<file path="config.mk">
export PLATFORM = asap7
export DESIGN_NAME = dev_bus_arbiter_flat
export DESIGN_NICKNAME = d
export VERILOG_FILES = /design/src/rtl/dev_bus_arbiter_pkg.sv /design/src/rtl/dev_bus_arbiter_if.sv /design/src/rtl/dev_bus_arbiter_rr_pick3.sv /design/src/rtl/dev_bus_arbiter.sv /design/src/flat_wrapper.sv
export SDC_FILE = /design/constraint.sdc
export NUM_CORES = 1
export LEC_CHECK = 0
export BUFFER_PORTS_ARGS = -buffer_cell BUFx4_ASAP7_75t_R
export CAP_MARGIN = 20
export CORE_ASPECT_RATIO = 1.25
export CORE_MARGIN = 1
export CORE_UTILIZATION = 54
export CORNER = BC
export DETAILED_ROUTE_END_ITERATION = 7
export PLACE_DENSITY = 0.95
export RECOVER_POWER = 25
export SYNTH_ARGS = -nofsm -noshare
export SYNTH_HDL_FRONTEND = slang
export SYNTH_SLANG_ARGS = --single-unit
</file>
<file path="constraint.sdc">
# times in ps, capacitances in fF
create_clock -name MCLK -period 350 [get_ports MCLK]
set_input_delay 35 -clock MCLK [delete_from_list [all_inputs] [get_ports MCLK]]
set_output_delay 35 -clock MCLK [all_outputs]
set_load 2 [all_outputs]
</file>
<file path="src/rtl/dev_bus_arbiter_pkg.sv">
// Shared types and constants for the three-requester device bus arbiter.
package dev_bus_arb_pkg;

  localparam int         NREQ          = 3;
  localparam logic [1:0] GNT_NONE      = 2'd3;
  localparam int         TO_CYCLES_DEF = 64;
  localparam logic [7:0] TO_DATA_DEF   = 8'hFF;

  typedef enum logic [1:0] {
    IDLE,
    ACCESS,
    ACK
  } arb_state_e;

endpackage

</file>
<file path="src/rtl/dev_bus_arbiter_if.sv">
// Requester-side and device-side bus signals of the arbiter, grouped as one interface.
interface dev_bus_arbiter_if;
  import dev_bus_arb_pkg::*;

  logic [NREQ-1:0]    RQ_REQ;
  logic [16*NREQ-1:0] RQ_AD;
  logic [NREQ-1:0]    RQ_WR;
  logic [8*NREQ-1:0]  RQ_DO;
  logic [NREQ-1:0]    RQ_ACK;
  logic [7:0]         RQ_DI;
  logic [15:0]        DEV_AD;
  logic               DEV_RD;
  logic               DEV_WR;
  logic [7:0]         DEV_DI;
  logic               DEV_DV;
  logic [7:0]         DEV_DO;
  logic [1:0]         GNT;
  logic               TOERR;

  // The arbiter is the slave of the requesters and drives the device side.
  modport slave (
    input  RQ_REQ, RQ_AD, RQ_WR, RQ_DO, DEV_DV, DEV_DO,
    output RQ_ACK, RQ_DI, DEV_AD, DEV_RD, DEV_WR, DEV_DI, GNT, TOERR
  );

  modport master (
    output RQ_REQ, RQ_AD, RQ_WR, RQ_DO, DEV_DV, DEV_DO,
    input  RQ_ACK, RQ_DI, DEV_AD, DEV_RD, DEV_WR, DEV_DI, GNT, TOERR
  );

endinterface

</file>
<file path="src/rtl/dev_bus_arbiter_rr_pick3.sv">
// Combinational round-robin picker: first set request searching last+1, last+2, last (mod 3).
module rr_pick3
  import dev_bus_arb_pkg::*;
(
  input  logic [NREQ-1:0] req,
  input  logic [1:0]      last,
  output logic            valid,
  output logic [1:0]      win
);

  logic [1:0] idx;

  // Walk from the farthest candidate to the nearest so the nearest hit overwrites.
  always_comb begin
    valid = 1'b0;
    win   = 2'd0;
    idx   = 2'd0;
    for (int k = NREQ; k >= 1; k--) begin
      idx = 2'((int'(last) + k) % NREQ);
      if (req[idx]) begin
        valid = 1'b1;
        win   = idx;
      end
    end
  end

endmodule

</file>
<file path="src/rtl/dev_bus_arbiter.sv">
// Request/acknowledge arbiter sharing one device bus among three CPUs, with
// round-robin fairness, device wait states and a read timeout.
module dev_bus_arbiter
  import dev_bus_arb_pkg::*;
#(
  parameter int         TO_CYCLES = TO_CYCLES_DEF,
  parameter logic [7:0] TO_DATA   = TO_DATA_DEF
) (
  input logic            MCLK,
  input logic            RESET_N,
  dev_bus_arbiter_if.slave bus
);

  localparam int             CNT_W    = (TO_CYCLES > 1) ? $clog2(TO_CYCLES) : 1;
  localparam logic [CNT_W-1:0] CNT_LAST = CNT_W'(TO_CYCLES - 1);

  arb_state_e      state_q, state_d;
  logic [1:0]      last_q, last_d;
  logic [1:0]      gnt_q, gnt_d;
  logic [CNT_W-1:0] cnt_q, cnt_d;
  logic            is_wr_q, is_wr_d;
  logic [15:0]     ad_q, ad_d;
  logic [7:0]      di_q, di_d;
  logic            rd_q, rd_d;
  logic            wr_q, wr_d;
  logic [NREQ-1:0] ack_q, ack_d;
  logic [7:0]      rqdi_q, rqdi_d;
  logic            toerr_q, toerr_d;

  logic            pick_valid;
  logic [1:0]      pick_win;

  rr_pick3 u_pick (
    .req   (bus.RQ_REQ),
    .last  (last_q),
    .valid (pick_valid),
    .win   (pick_win)
  );

  // NOTE: every variable gets a default before the case so no path leaves one unassigned, which would infer a latch.
  always_comb begin
    state_d = state_q;
    last_d  = last_q;
    gnt_d   = gnt_q;
    cnt_d   = cnt_q;
    is_wr_d = is_wr_q;
    ad_d    = ad_q;
    di_d    = di_q;
    rd_d    = 1'b0;
    wr_d    = 1'b0;
    ack_d   = '0;
    rqdi_d  = rqdi_q;
    toerr_d = 1'b0;
    unique case (state_q)
      IDLE: begin
        gnt_d = GNT_NONE;
        if (pick_valid) begin
          state_d = ACCESS;
          gnt_d   = pick_win;
          last_d  = pick_win;
          cnt_d   = '0;
          is_wr_d = bus.RQ_WR[pick_win];
          ad_d    = bus.RQ_AD[16*pick_win +: 16];
          di_d    = bus.RQ_DO[8*pick_win +: 8];
          rd_d    = ~bus.RQ_WR[pick_win];
          wr_d    = bus.RQ_WR[pick_win];
        end
      end
      ACCESS: begin
        if (is_wr_q) begin
          state_d = ACK;
          ack_d   = NREQ'(1) << gnt_q;
        end else if (bus.DEV_DV) begin
          state_d = ACK;
          ack_d   = NREQ'(1) << gnt_q;
          rqdi_d  = bus.DEV_DO;
        end else if (cnt_q == CNT_LAST) begin
          // Device never answered: complete with a marker value and flag it.
          state_d = ACK;
          ack_d   = NREQ'(1) << gnt_q;
          rqdi_d  = TO_DATA;
          toerr_d = 1'b1;
        end else begin
          cnt_d = cnt_q + 1'b1;
          rd_d  = 1'b1;
        end
      end
      ACK: begin
        state_d = IDLE;
        gnt_d   = GNT_NONE;
      end
      default: state_d = IDLE;
    endcase
  end

  // NOTE: state registers use non-blocking assignments so every flop samples pre-edge values.
  always_ff @(posedge MCLK) begin
    if (!RESET_N) begin
      state_q <= IDLE;
      last_q  <= 2'd2;
      gnt_q   <= GNT_NONE;
      cnt_q   <= '0;
      is_wr_q <= 1'b0;
      ad_q    <= '0;
      di_q    <= '0;
      rd_q    <= 1'b0;
      wr_q    <= 1'b0;
      ack_q   <= '0;
      rqdi_q  <= '0;
      toerr_q <= 1'b0;
    end else begin
      state_q <= state_d;
      last_q  <= last_d;
      gnt_q   <= gnt_d;
      cnt_q   <= cnt_d;
      is_wr_q <= is_wr_d;
      ad_q    <= ad_d;
      di_q    <= di_d;
      rd_q    <= rd_d;
      wr_q    <= wr_d;
      ack_q   <= ack_d;
      rqdi_q  <= rqdi_d;
      toerr_q <= toerr_d;
    end
  end

  assign bus.RQ_ACK = ack_q;
  assign bus.RQ_DI  = rqdi_q;
  assign bus.DEV_AD = ad_q;
  assign bus.DEV_RD = rd_q;
  assign bus.DEV_WR = wr_q;
  assign bus.DEV_DI = di_q;
  assign bus.GNT    = gnt_q;
  assign bus.TOERR  = toerr_q;

endmodule

</file>
<file path="src/flat_wrapper.sv">
// flat-port wrapper written by rule: the top's interface ports become plain ports
module dev_bus_arbiter_flat import dev_bus_arb_pkg::*;
#(
  parameter int         TO_CYCLES = TO_CYCLES_DEF,
  parameter logic [7:0] TO_DATA   = TO_DATA_DEF
)
  (MCLK, RESET_N, bus_RQ_REQ, bus_RQ_AD, bus_RQ_WR, bus_RQ_DO, bus_DEV_DV, bus_DEV_DO, bus_RQ_ACK, bus_RQ_DI, bus_DEV_AD, bus_DEV_RD, bus_DEV_WR, bus_DEV_DI, bus_GNT, bus_TOERR);
  dev_bus_arbiter_if bus_i ();
  input logic MCLK;
  input logic RESET_N;
  input wire logic [$bits(bus_i.RQ_REQ)-1:0] bus_RQ_REQ;
  input wire logic [$bits(bus_i.RQ_AD)-1:0] bus_RQ_AD;
  input wire logic [$bits(bus_i.RQ_WR)-1:0] bus_RQ_WR;
  input wire logic [$bits(bus_i.RQ_DO)-1:0] bus_RQ_DO;
  input wire logic [$bits(bus_i.DEV_DV)-1:0] bus_DEV_DV;
  input wire logic [$bits(bus_i.DEV_DO)-1:0] bus_DEV_DO;
  output wire logic [$bits(bus_i.RQ_ACK)-1:0] bus_RQ_ACK;
  output wire logic [$bits(bus_i.RQ_DI)-1:0] bus_RQ_DI;
  output wire logic [$bits(bus_i.DEV_AD)-1:0] bus_DEV_AD;
  output wire logic [$bits(bus_i.DEV_RD)-1:0] bus_DEV_RD;
  output wire logic [$bits(bus_i.DEV_WR)-1:0] bus_DEV_WR;
  output wire logic [$bits(bus_i.DEV_DI)-1:0] bus_DEV_DI;
  output wire logic [$bits(bus_i.GNT)-1:0] bus_GNT;
  output wire logic [$bits(bus_i.TOERR)-1:0] bus_TOERR;
  assign bus_i.RQ_REQ = bus_RQ_REQ;
  assign bus_i.RQ_AD = bus_RQ_AD;
  assign bus_i.RQ_WR = bus_RQ_WR;
  assign bus_i.RQ_DO = bus_RQ_DO;
  assign bus_i.DEV_DV = bus_DEV_DV;
  assign bus_i.DEV_DO = bus_DEV_DO;
  assign bus_RQ_ACK = bus_i.RQ_ACK;
  assign bus_RQ_DI = bus_i.RQ_DI;
  assign bus_DEV_AD = bus_i.DEV_AD;
  assign bus_DEV_RD = bus_i.DEV_RD;
  assign bus_DEV_WR = bus_i.DEV_WR;
  assign bus_DEV_DI = bus_i.DEV_DI;
  assign bus_GNT = bus_i.GNT;
  assign bus_TOERR = bus_i.TOERR;
  dev_bus_arbiter #(.TO_CYCLES(TO_CYCLES), .TO_DATA(TO_DATA)) u_core (.MCLK(MCLK), .RESET_N(RESET_N), .bus(bus_i));
endmodule
</file>
-- Word-level counts from Yosys, hierarchy flattened
Cells that the tools add are included.
- $add $sub $neg: 4
- div/mod/pow operators: 3
- $lt $le $gt $ge: 4
- equal/unequal tests: 8
- shift-type cells: 3
- muxes and demuxes: 37
- bitwise operators: 4
- reduce and logical (&&, ||, !) cells: 11
- operator list (operator ; number):
    32-bit by 3-bit remainder unit with 32-bit output (second input constant) ; 3
    48-bit by 7-bit variable part select with 16-bit output ; 1
    6-bit two-way mux ; 4
    24-bit by 6-bit variable part select with 8-bit output ; 1
    2-bit two-way mux ; 8
    8-bit two-way mux ; 2
    2-bit by 3-bit less-than comparator with 1-bit output (second input constant) ; 4
    1-bit two-way mux ; 12
    6-bit case mux with 2 select lines ; 1
    3-bit two-way mux ; 3
    1-bit binary-select mux with 2-bit select ; 4
    2-bit case mux with 2 select lines ; 2
    2-bit by 2-bit adder with 3-bit output (second input constant) ; 2
    6-bit by 1-bit adder with 6-bit output (second input constant) ; 1
    6-bit equality test (second input constant) ; 1
    2-bit != test (second input constant) ; 3
    2-bit AND reduction ; 3
    3-bit AND reduction ; 2
    2-bit nonzero test ; 3
    5-bit AND reduction ; 1
    4-bit by 2-bit != test with 1-bit output (second input constant) ; 1
    1-bit NOT ; 4
    4-bit OR reduction ; 1
    2-bit by 1-bit adder with 3-bit output (second input constant) ; 1
    6 further kinds ; 6
- register bits: 51
- output and inout bits: 40
- logic and storage cells: 86

-- Longest topological paths before layout
Gate-level depths: netlist of run 1.
- depth in word-level cells: 12
- gate-level depth with buffers: 7
- depth with buffers taken out: 5

-- Hierarchy
Synthesis of run 1 repeated with hierarchy kept, for this count alone.
- cell total of the unflattened synthesis: 306
- area, all modules: 37.806 µm²
- by module, submodules not included (module ; times used ; cells an instance ; area an instance (µm²) ; seq. area each (µm²)):
    dev_bus_arbiter ; 1 ; 297 ; 36.931 ; 14.872
    rr_pick3 ; 1 ; 9 ; 0.875 ; 0.000

-- Worst setup path after synthesis of run 1
No wires, ideal clock.
- path kind: register -> register
- from: register u_core.last_q[0]
- to: register u_core.ad_q[10] (netlist: u_core.bus.DEV_AD[10])
- data arrival time: 171.6 ps
- required time: 334.9 ps
- slack: 163.4 ps
- stages on the path, launching flop included: 8
- buffers on the path: 2
- period minus slack after synthesis: 186.6 ps
- cells stage by stage: DFFHQNx1 -> NAND2x1 -> OR2x2 -> BUFx2 -> NAND3x2 -> BUFx2 -> AO21x1 -> OA21x2
- cells in the longest elaborated chain, start to end: 8
- elaborated cells between the ends (all ways): 20
- RTL lines (element ; line ; text):
    from (decl) ; dev_bus_arbiter.sv:18 ; logic [1:0] last_q, last_d;
    from (signal assigned) ; dev_bus_arbiter.sv:113 ; last_q <= last_d;
    2-bit by 2-bit adder with 3-bit output ; dev_bus_arbiter_rr_pick3.sv:19 ; idx = 2'((int'(last) + k) % NREQ);
    32-bit by 3-bit remainder unit with 32-bit output ; dev_bus_arbiter_rr_pick3.sv:19 ;
    1-bit binary-select mux with 2-bit select ; dev_bus_arbiter_rr_pick3.sv:20 ; if (req[idx]) begin
    1-bit two-way mux (implied by the code) ; dev_bus_arbiter_rr_pick3.sv:20 ;
    2-bit two-way mux / 1-bit two-way mux (equally long branches) (3 in series) ; dev_bus_arbiter_rr_pick3.sv:20 ;
    48-bit by 7-bit variable part select with 16-bit output / 2-bit AND reduction (equally long branches) ; n/a ;
    to (signal assigned) ; dev_bus_arbiter.sv:104 ; ad_q <= '0;
    to (signal assigned) ; dev_bus_arbiter.sv:117 ; ad_q <= ad_d;
    to (decl) ; dev_bus_arbiter.sv:22 ; logic [15:0] ad_q, ad_d;
Several ways; a longest one is shown, not always the timed one. The select of a mux whose other input is x is not followed.
A chain may end at the register's enable or synchronous reset.

-- Final worst setup path of run 1
- from: register u_core.last_q[1]
- to: register u_core.ad_q[15] (netlist: u_core.bus.DEV_AD[15])
The elaborated chain is that of the path after synthesis.

==> metrics, run 1 <==
hold path start=bus_RQ_AD[12]; Async SR Flop Fraction=0; Post-CTS Resized=0; routed len/inst=roughly 1.9 um; final worst setup slack=around 120 ps; final net count=534; total track usage=0.105; Critical Path Source=u_core.last_q[1]$_SDFFE_PN1P_; Mapped Nets=425; Worst Path Arrival=263 ps; Final Hold Fails=0; post-synth cell types=31; Vias/cell=6.78; core footprint=approximately 73 um2; R2R Path Start=u_core.last_q[1]$_SDFFE_PN1P_; # diodes=0; first-pass GRT wire length=1580 um; final setup TNS=0 ps; WP data required=around 380 ps; length of the first detailed-routing pass in iterations=4; post-route clock skew=3.78 ps; GRT Residual Overflow=0; Final HPWL DP=749 um; pwr/cell area=11500 nW/um2; CTS Buf Count=5; vias in the first global route=3546; # H-tree levels=2; Placed Cells incl. Taps=508; syn_area_per_cell=0.121 um2; Max Clk Rate=4.35 GHz; drc violations=0; final setup fails=0; Final period util=0.656; Post-Synthesis Cell Area=40.6 um2; DP Worst Slack=97.1 ps; final worst path period need=between 200 and 250 ps; Row Count=35; fraction of layout cells with a size suffix above 1=0.480; RePlAce Congestion=0.545; critical path startpoint category=flop; Final Max Tran Viols=0; CTS tree=built; Worst Hold Class=primary input to flop; M2 WL=310 um; Crit Path Category=flop to flop; Slew @ Worst Pin=a little under 100 ps; Seq/Total Area, Yosys=0.366; DR WL M4=121 um; Peak VDD IR=0.00301 V; Final ANT Viol Nets=0; via count=around 3500; max cap viols=0; # IOs=129; Critical Path Fanout Max=27; Post-Layout Cell Count=516; Worst-path clk slew=35 ps; width of the chip=a little under 10 um; Die Span Y=11.7 um; Iter 0 DRT Violations=123; LEAKAGE=33.7 nW; FF+latch count, synth=51; largest net degree at the start of global routing=44; ys flop type=DFFHQNx1; die area=114 um2; Rel. slew slack=0.699; buffer levels on the longest clock path=2; final wirelength=966 um; Worst-Skew Late Latency=42 ps; Yosys warnings=1; RSZ-0062 raised after global routing=no; Syn Inst Count=336; clock sinks=just over 50; Crit. End Element=flop; CTS root buf=BUFx2; hold buffer count at CTS=0; M3 wire length=469 um; area grow syn2layout=33.2%; placed inst area=53.3 um2; Initial Util=0.557; Final Instance Area=54.1 um2; I/O Buffers=128; setup bufs post-CTS=0; status=finished, final reports clean
-- cells in the final DEF (no fill, tap or decap) --
cell	synthesis	final
BUFx4	0	128
INVx1	56	56
DFFHQNx1	51	51
OR3x1	35	35
OA211x2	35	35
AO21x1	31	31
AND4x1	25	25
OA21x2	25	25
AND3x1	11	11
AND2x2	7	7
NAND2x1	6	6
BUFx2	18	5
NOR2x1	4	4
OR2x2	2	2
NAND3x2	2	2
OAI21x1	2	2
AO32x1	2	2
AOI21x1	2	2
OR4x1	2	2
AO31x2	2	2
AND3x2	1	1
OR3x2	1	1
AO221x1	1	1
NAND2x2	1	1
OA31x2	1	1
AND5x1	1	1
OR5x1	1	1
AOI211x1	1	1
AO22x1	1	1
BUFx12	0	1
BUFx4f	0	1
INVx3	0	1
BUFx3	4	1
-- registers in the layout, summed over array words and instances, names as in the netlist --
name	count
u_core.state_q	2
u_core.last_q	2
u_core.bus.TOERR	1
u_core.cnt_q	6
u_core.is_wr_q	1
u_core.bus.DEV_WR	1
u_core.bus.DEV_AD	16
u_core.bus.RQ_DI	8
u_core.bus.GNT	2
u_core.bus.RQ_ACK	3
u_core.bus.DEV_DI	8
u_core.bus.DEV_RD	1
-- where the power goes --
part | leakage [nW] | switching, mW | internal, mW
Sequential | 8.18 | 0.0118 | 0.257
Clock | 0.582 | 0.0711 | 0.0477
Combinational | 24.9 | 0.105 | 0.132
-- logic make-up (layout without fill, tap and decap cells) --
logic type	count (synthesis)	count (layout)	synth area share
AND/OR/NAND/NOR	99	99	0.237
buffers and inverters	83	193	0.122
flip-flops	51	51	0.366
AO/OA/AOI/OAI	103	103	0.275
-- synthesized netlist by cell type (4+ instances only) --
| cell type | instances | area [um2] |
|---|---|---|
| NAND2x1 | 6 | 0.525 |
| BUFx6f | 4 | 0.583 |
| AND4x1 | 25 | 2.55 |
| DFFHQNx1 | 51 | 14.9 |
| AND2x2 | 7 | 0.612 |
| OA21x2 | 25 | 2.55 |
| BUFx2 | 18 | 1.31 |
| INVx1 | 56 | 2.45 |
| OR3x1 | 35 | 3.06 |
| OA211x2 | 35 | 4.08 |
| BUFx3 | 4 | 0.350 |
| AND3x1 | 11 | 0.962 |
| AO21x1 | 31 | 2.71 |
| NOR2x1 | 4 | 0.350 |
-- layout make-up --
| class | count | area, um2 |
|---|---|---|
| well taps | 70 | 2.04 |
| flip-flops and latches | 51 | 14.9 |
| inverters | 56 | 2.45 |
| clock inverters | 1 | 0.0729 |
| multi-input cells | 202 | 20.8 |
| repair buffers | 129 | 13.2 |
| fillers | 377 | 18.9 |
| clock buffers | 7 | 0.714 |
-- stage by stage --
step                      hold slack (ps)  utilization  power, mW
after floorplan                      34.3            -      0.438
after global placement               36.0        0.730      0.510
after detailed placement             36.8        0.730      0.513
after CTS                            21.0        0.741      0.625
after global routing                 20.6        0.741      0.640
final                                22.2        0.741      0.624
-- worst max-delay path: stages (launching register included) --
cell and delay [ps]:
DFFHQNx1 50, INVx1 14, OR3x2 52, NAND3x2 54, AO21x1 23, OA21x2 15
-- metal layers --
metal | global-route usage | share of wire
M3 | 0.215 | 0.49
M7 | 0 | 0
M2 | 0.198 | 0.32
M4 | 0.0567 | 0.13
M6 | 0 | 0
M5 | 0.0456 | 0.067
-- final timing paths --
path	endpoint	slack (ps)	cells past startpoint
min reg2reg	u_core.cnt_q[5]$_SDFFE_PN0P_	38	1
max reg2reg	u_core.bus.DEV_AD[15]$_SDFFE_PN0P_	120	5
max	u_core.bus.DEV_AD[15]$_SDFFE_PN0P_	120	5
min	u_core.bus.DEV_AD[12]$_SDFFE_PN0P_	22	3
Note: power is estimated with default switching activity, not from simulation.
==> run 2, diff against run 1 <==
- ABC_AREA: unset -> 1
- CORE_UTILIZATION: 54 -> 46
- PLACE_DENSITY: 0.95 -> 0.86
- clock period: 350 -> 180 ps (I/O delays scaled with it)
==> run 2 against run 1 <==
The run now ends with negative setup slack unresolved; non-clock buffer count up 108; routed wire length up 24%; clock-buffer cell count up 1; via count up 20%; final area up 30%; die area up 25%; clock skew down 0.24 ps; sequential power up 110%; worst hold slack worse by 20 ps; clock power up 120%.
==> metrics, run 2 <==
status=finished with violations; failing checks=negative setup slack; Crit path max-delay family=compound AO/OA/AOI/OAI gates; clock sinks=51 (unchanged); final worst path period need=208 ps (-22.1 ps); buffer levels on the longest clock path=2 (unchanged); M3 wire length=604 um (+29%); post-route clock skew=3.54 ps (-0.241 ps); # IOs=129 (unchanged); RePlAce Congestion=0.570 (+4.7%); syn_area_per_cell=0.117 um2 (-3.1%); # H-tree levels=2 (unchanged); commonest non-fill, non-tap cell in the layout=BUFx4; Rel. slew slack=0.801 (+0.102); final setup fails=39 (+39); CTS root buf=BUFx4; WP data required=216 ps (-167 ps); via count=4198 (+20%); Crit path largest cell delay=52 ps (about the same); width of the chip=10.9 um (+11%); Fill cells=406 (+7.7%); Util after Layout=0.738 (-0.00368); Final period util=1.15 (+0.497); Final HPWL DP=854 um (+14%); DR WL M4=124 um (+2.5%); Vias/cell=6.08 (-10%); DP Worst Slack=-24.0 ps (-121 ps); Critical Path Most Common Cell=AOI21x1; final net count=699 (+31%); worst path bufs/invs=2 (+1); core footprint=95.1 um2 (+30%); Die Span Y=13.1 um (+12%); CTS tree=built; Crit Path Category=flop to flop; Async SR Flop Fraction=0 (unchanged); critical path startpoint category=flop; first-pass GRT wire length=1920 um (+21%); Final Max Tran Viols=0 (unchanged); Yosys warnings=1 (unchanged); total track usage=0.103 (-0.00193); vias in the first global route=4162 (+17%); worst path cell trace=XNOR2x1, NAND2x2, NAND2x2, AOI21x1, AOI21x1, BUFx6f, BUFx12f, AOI21x1, OAI21x1, AOI21x1; Slew @ Worst Pin=63.7 ps (-32.5 ps); Initial Util=0.476 (-0.0809); pwr/cell area=25900 nW/um2 (+120%); max FFs per register=16 (unchanged); I/O Buffers=128 (unchanged); length of the first detailed-routing pass in iterations=3 (-1); top cell type by total area after synthesis=DFFHQNx1; Critical Path Fanout Max=11 (-59%); Crit. End Element=flop; drc violations=0 (unchanged); final wirelength=1200 um (+24%); Seq/Total Area, Yosys=0.329 (-0.0373); Worst-path clk slew=23 ps (-13 ps); Post-Synthesis Cell Area=45.2 um2 (+11%); Post-synth top cells=INVx1 (87), AOI21x1 (84), DFFHQNx1 (51), OAI21x1 (29), AO21x1 (28); Max Clk Rate=4.82 GHz (+11%); max cap viols=0 (unchanged); Syn Inst Count=386 (+15%); Peak VDD IR=0.00915 V (+200%); final worst setup slack=-27.6 ps (-148 ps); largest net degree at the start of global routing=29 (-34%); ys flop type=DFFHQNx1; Mapped Nets=475 (+12%); Worst-Skew Late Latency=44 ps (+2 ps); FF+latch count, synth=51 (unchanged); Final ANT Viol Nets=0 (unchanged); synth top area cells=DFFHQNx1 (33%), AOI21x1 (22%), INVx1 (8.4%), OAI21x1 (7.5%), AO21x1 (5.4%); RSZ-0062 raised after global routing=yes; area grow syn2layout=55.0%; routed len/inst=1.73 um (-7.5%); Worst Path Arrival=244 ps (-19 ps); post-synth cell types=26 (-16%); Tot Pwr=1.81 mW (+190%); CTS Buf Count=5 (unchanged); most common cell in the netlist=INVx1; M2 WL=431 um (+39%); Worst Hold Class=primary input to flop; Synth top area share=0.329 (-0.0373); # diodes=0 (unchanged); Final Hold Fails=0 (unchanged); commonest cells after routing, fill and taps aside=BUFx4 (133), AOI21x1 (84), INVx1 (81); GRT Residual Overflow=0 (unchanged); fraction of layout cells with a size suffix above 1=0.445 (-0.0346); slowest CP cell=DFFHQNx2; Iter 0 DRT Violations=77 (-37%); Row Count=40 (+14%); LEAKAGE=42.9 nW (+27%); die area=142 um2 (+25%)
## run 2: cell types whose count changed after synthesis, moves of 8 or more
cell,change
OA21x2,-25
OAI21x1,+27
INVx1,+31
AND4x1,-24
AOI21x1,+82
OR3x1,-35
OA211x2,-35
AND3x1,+9
NAND2x1,+18
NOR2x1,+9
BUFx2,-8
## run 2: layout make-up
| cell class | count | area (um2) | area share |
|---|---|---|---|
| sequential | 51 | 14.9 | 0.212 |
| clock buffer | 8 | 0.933 | 0.0133 |
| multi-input combinational | 226 | 24.7 | 0.352 |
| inverter | 89 | 4.05 | 0.0578 |
| tap | 80 | 2.33 | 0.0333 |
| timing repair buffer | 237 | 23.2 | 0.331 |
## run 2: through the flow
| stage | area, um2 | TNS (ps) | instances | hold WS (ps) |
|---|---|---|---|---|
| 3_3_place_gp | 62.6 | -429 | 615 | 36.2 |
| 3_5_place_dp | 62.6 | -557 | 615 | 36.3 |
| 6_report | 70.1 | -683 | 691 | 2.09 |
| 5_1_grt | 70.1 | -990 | 691 | 1.01 |
| 4_1_cts | 68.2 | -511 | 680 | 0.937 |
| 2_1_floorplan | 45.4 | -541 | 386 | 21.9 |
## run 2: worst reg2reg max path: stages (launching register included)
cell,delay (ps)
DFFHQNx2,52
XNOR2x1,25
NAND2x2,15
NAND2x2,8
AOI21x1,13
AOI21x1,15
BUFx6f,19
BUFx12f,16
AOI21x1,14
OAI21x1,11
AOI21x1,11
## run 2: cell families (layout without fill, tap and decap cells)
| kind of cell | after synthesis | after routing | synth area share |
|---|---|---|---|
| compound gates | 146 | 146 | 0.363 |
| xor+xnor | 3 | 3 | 0.0110 |
| buf+inv | 109 | 334 | 0.136 |
| flops | 51 | 51 | 0.329 |
| simple gates | 77 | 77 | 0.161 |
## run 2: per-layer routing
layer / vias up / GRT usage / share of wire
M2: 2163 / 0.221 / 0.36
M3: 299 / 0.223 / 0.51
M4: 49 / 0.0341 / 0.10
M5: 0 / 0.0230 / 0.029
M1: 1687 / - / -
M7: - / 0 / 0
M6: 0 / 0 / 0
## run 2: timing repair
item | CTS | global route
cloned | 1 | 0
endpoints found under the setup margin | 34 | 42
pin swaps | 10 | 26
hold endpoints to repair | 33 | 0
hold buffers | 49 | 0
setup buffers | 7 | 12
resized for setup | 5 | 16
## run 2: final timing paths
check	start	endpoint	slack, ps	depth (start not counted)
setup reg to reg	u_core.last_q[1]$_SDFFE_PN1P_	u_core.bus.DEV_AD[5]$_SDFFE_PN0P_	-28	10
hold / removal	bus_RQ_AD[4]	u_core.bus.DEV_AD[4]$_SDFFE_PN0P_	2	5
hold reg to reg	u_core.cnt_q[5]$_SDFFE_PN0P_	u_core.cnt_q[5]$_SDFFE_PN0P_	37	1
setup / recovery	u_core.last_q[1]$_SDFFE_PN1P_	u_core.bus.DEV_AD[5]$_SDFFE_PN0P_	-28	10
## run 2: report_power, final
group          internal (mW)  total, mW  switching (mW)
clock                  0.125      0.266           0.141
sequential             0.523      0.565          0.0422
combinational          0.501      0.981           0.480
total                   1.15       1.81           0.664
==> run 3, diff against run 2 <==
- CORE_UTILIZATION: 46 -> 51
- PLACE_DENSITY: 0.86 -> 0.9
- REMOVE_ABC_BUFFERS: unset -> 1
- clock period: 180 -> 210 ps (I/O delays scaled with it)
==> run 3 against run 2 <==
Critical path type unchanged; fmax decreased by 3.8%; sequential cell count unchanged; the run still ends with negative setup slack unresolved; global-route usage grew 0.41 points; critical endpoint is now u_core.bus.DEV_AD[2]$_SDFFE_PN0P_; largest cell class unchanged; total power fell by 15%; via count is 3.2% lower.
==> metrics, run 3 (synthesis results as in run 2) <==
commonest cells after routing, fill and taps aside=BUFx4 (128), INVx1 (85), AOI21x1 (84); Final Max Tran Viols=0 (unchanged); vias in the first global route=4078 (-2.0%); WHS=4.44 ps (+2.35 ps); area grow syn2layout=49.6%; final worst setup slack=-5.73 ps (+21.8 ps); Vias/cell=6.11 (+0.59%); CTS tree=built; Initial Util=0.527 (+0.0509); Max Clk Rate=4.64 GHz (-3.8%); core footprint=85.9 um2 (-9.7%); RePlAce Congestion=0.554 (-3.0%); die area=131 um2 (-8.2%); status=finished with violations; Iter 0 DRT Violations=42 (-45%); RSZ-0062 raised after global routing=yes; Worst-Skew Late Latency=43 ps (-2 ps); Final HPWL DP=821 um (-3.9%); final net count=677 (-3.1%); Row Count=38 (-5.0%); Tot Pwr=1.55 mW (-15%); Worst-path clk slew=34 ps (+12 ps); Crit Path Category=flop to flop; M2 WL=382 um (-11%); final setup fails=21 (-46%); drc violations=0 (unchanged); via count=4064 (-3.2%); final worst path period need=216 ps (+8.15 ps); area of the multi-input gates=24.3 um2 (-1.7%); largest net degree at the start of global routing=50 (+72%); Fill cells=354 (-13%); Crit. End Element=flop; max layer used=M5; Slew @ Worst Pin=113 ps (+49.5 ps); fraction of layout cells with a size suffix above 1=0.407 (-0.0377); storage element area=14.9 um2 (unchanged); DR WL M4=136 um (+9.7%); # diodes=0 (unchanged); Peak VDD IR=0.00624 V (-32%); total track usage=0.107 (+0.00408); clock sinks=51 (unchanged); Die Span Y=12.5 um (-4.3%); WP data required=243 ps (+27 ps); pwr/cell area=22800 nW/um2 (-12%); Final period util=1.03 (-0.126); CTS root buf=BUFx2; routed len/inst=1.78 um (+2.7%); first-pass GRT wire length=1830 um (-4.3%); M3 wire length=614 um (+1.7%); max cap viols=0 (unchanged); failing checks=negative setup slack; post-route clock skew=4.33 ps (+0.792 ps); I/O Buffers=128 (unchanged); Final ANT Viol Nets=0 (unchanged); critical path startpoint category=flop; Worst Hold Class=primary input to flop; # IOs=129 (unchanged); buffer levels on the longest clock path=2 (unchanged); # H-tree levels=2 (unchanged); width of the chip=10.4 um (-4.1%); LEAKAGE=40.3 nW (-6.2%); Final Hold Fails=0 (unchanged); Rel. slew slack=0.646 (-0.155); Critical Path Fanout Max=6 (-5); CTS Buf Count=5 (unchanged); length of the first detailed-routing pass in iterations=2 (-1); final wirelength=1180 um (-1.2%); max FFs per register=16 (unchanged); Worst Path Arrival=249 ps (+5 ps); GRT Residual Overflow=0 (unchanged); commonest non-fill, non-tap cell in the layout=BUFx4
[run 3: final timing paths]
path                                  from                                 to  slack, ps  depth (start not counted)
min reg2reg   u_core.cnt_q[5]$_SDFFE_PN0P_       u_core.cnt_q[5]$_SDFFE_PN0P_         38                          1
min                           bus_RQ_WR[1]       u_core.bus.DEV_RD$_SDFF_PN0_          4                          4
max reg2reg  u_core.last_q[1]$_SDFFE_PN1P_  u_core.bus.DEV_AD[2]$_SDFFE_PN0P_         -6                         10
max          u_core.last_q[1]$_SDFFE_PN1P_  u_core.bus.DEV_AD[2]$_SDFFE_PN0P_         -6                         10
[run 3: power breakdown]
| group | internal [mW] | total, mW | leakage (nW) | switching [mW] |
|---|---|---|---|---|
| clock | 0.130 | 0.249 | 0.902 | 0.119 |
| sequential | 0.449 | 0.487 | 8.20 | 0.0378 |
| combinational | 0.408 | 0.811 | 31.2 | 0.403 |
| total | 0.987 | 1.55 | 40.3 | 0.560 |
[run 3: worst max-delay path, cell delays in order (launching register included)]
cell and delay [ps]:
DFFHQNx2 57, XNOR2x1 26, NAND2x2 16, NAND2x2 8, AOI21x1 13, AOI21x1 16
BUFx6f 19, BUFx6f 16, AOI21x1 11, OAI21x1 11, AOI21x1 9
[run 3: cell type report]
type	count	area share
repair buffers	215	0.315
clock buffers	8	0.0157
inverters	89	0.0584
well taps	76	0.0327
multi-input cells	226	0.358
flip-flops and latches	51	0.220
[run 3: repair_timing]
item / in CTS / in global routing
gates resized for setup: 6 / 12
setup buffers: 0 / 16
cloned: 1 / 1
endpoints found under the setup margin: 10 / 27
pin swaps: 1 / 19
endpoints found under the hold margin: 25 / 0
hold buffers: 49 / 0
[run 3: routing by layer]
layer	vias to the layer above	global-route usage
M6	0	0
M5	0	0.0298
M3	265	0.236
M1	1643	-
M2	2103	0.206
M7	-	0
M4	53	0.0498
[run 3: through the flow]
step / std cells / worst slack, ps / instance area, um2 / utilization / setup TNS [ps]
floorplan: 366 / -161 / 43.0 / - / -4671
global placement: 590 / 2.38 / 60.3 / 0.702 / 0
detailed placement: 590 / -1.52 / 60.3 / 0.702 / -6.94
CTS: 648 / 0.607 / 65.2 / 0.759 / 0
global route: 665 / -12.6 / 67.7 / 0.788 / -251
finish: 665 / -5.73 / 67.7 / 0.788 / -88.8
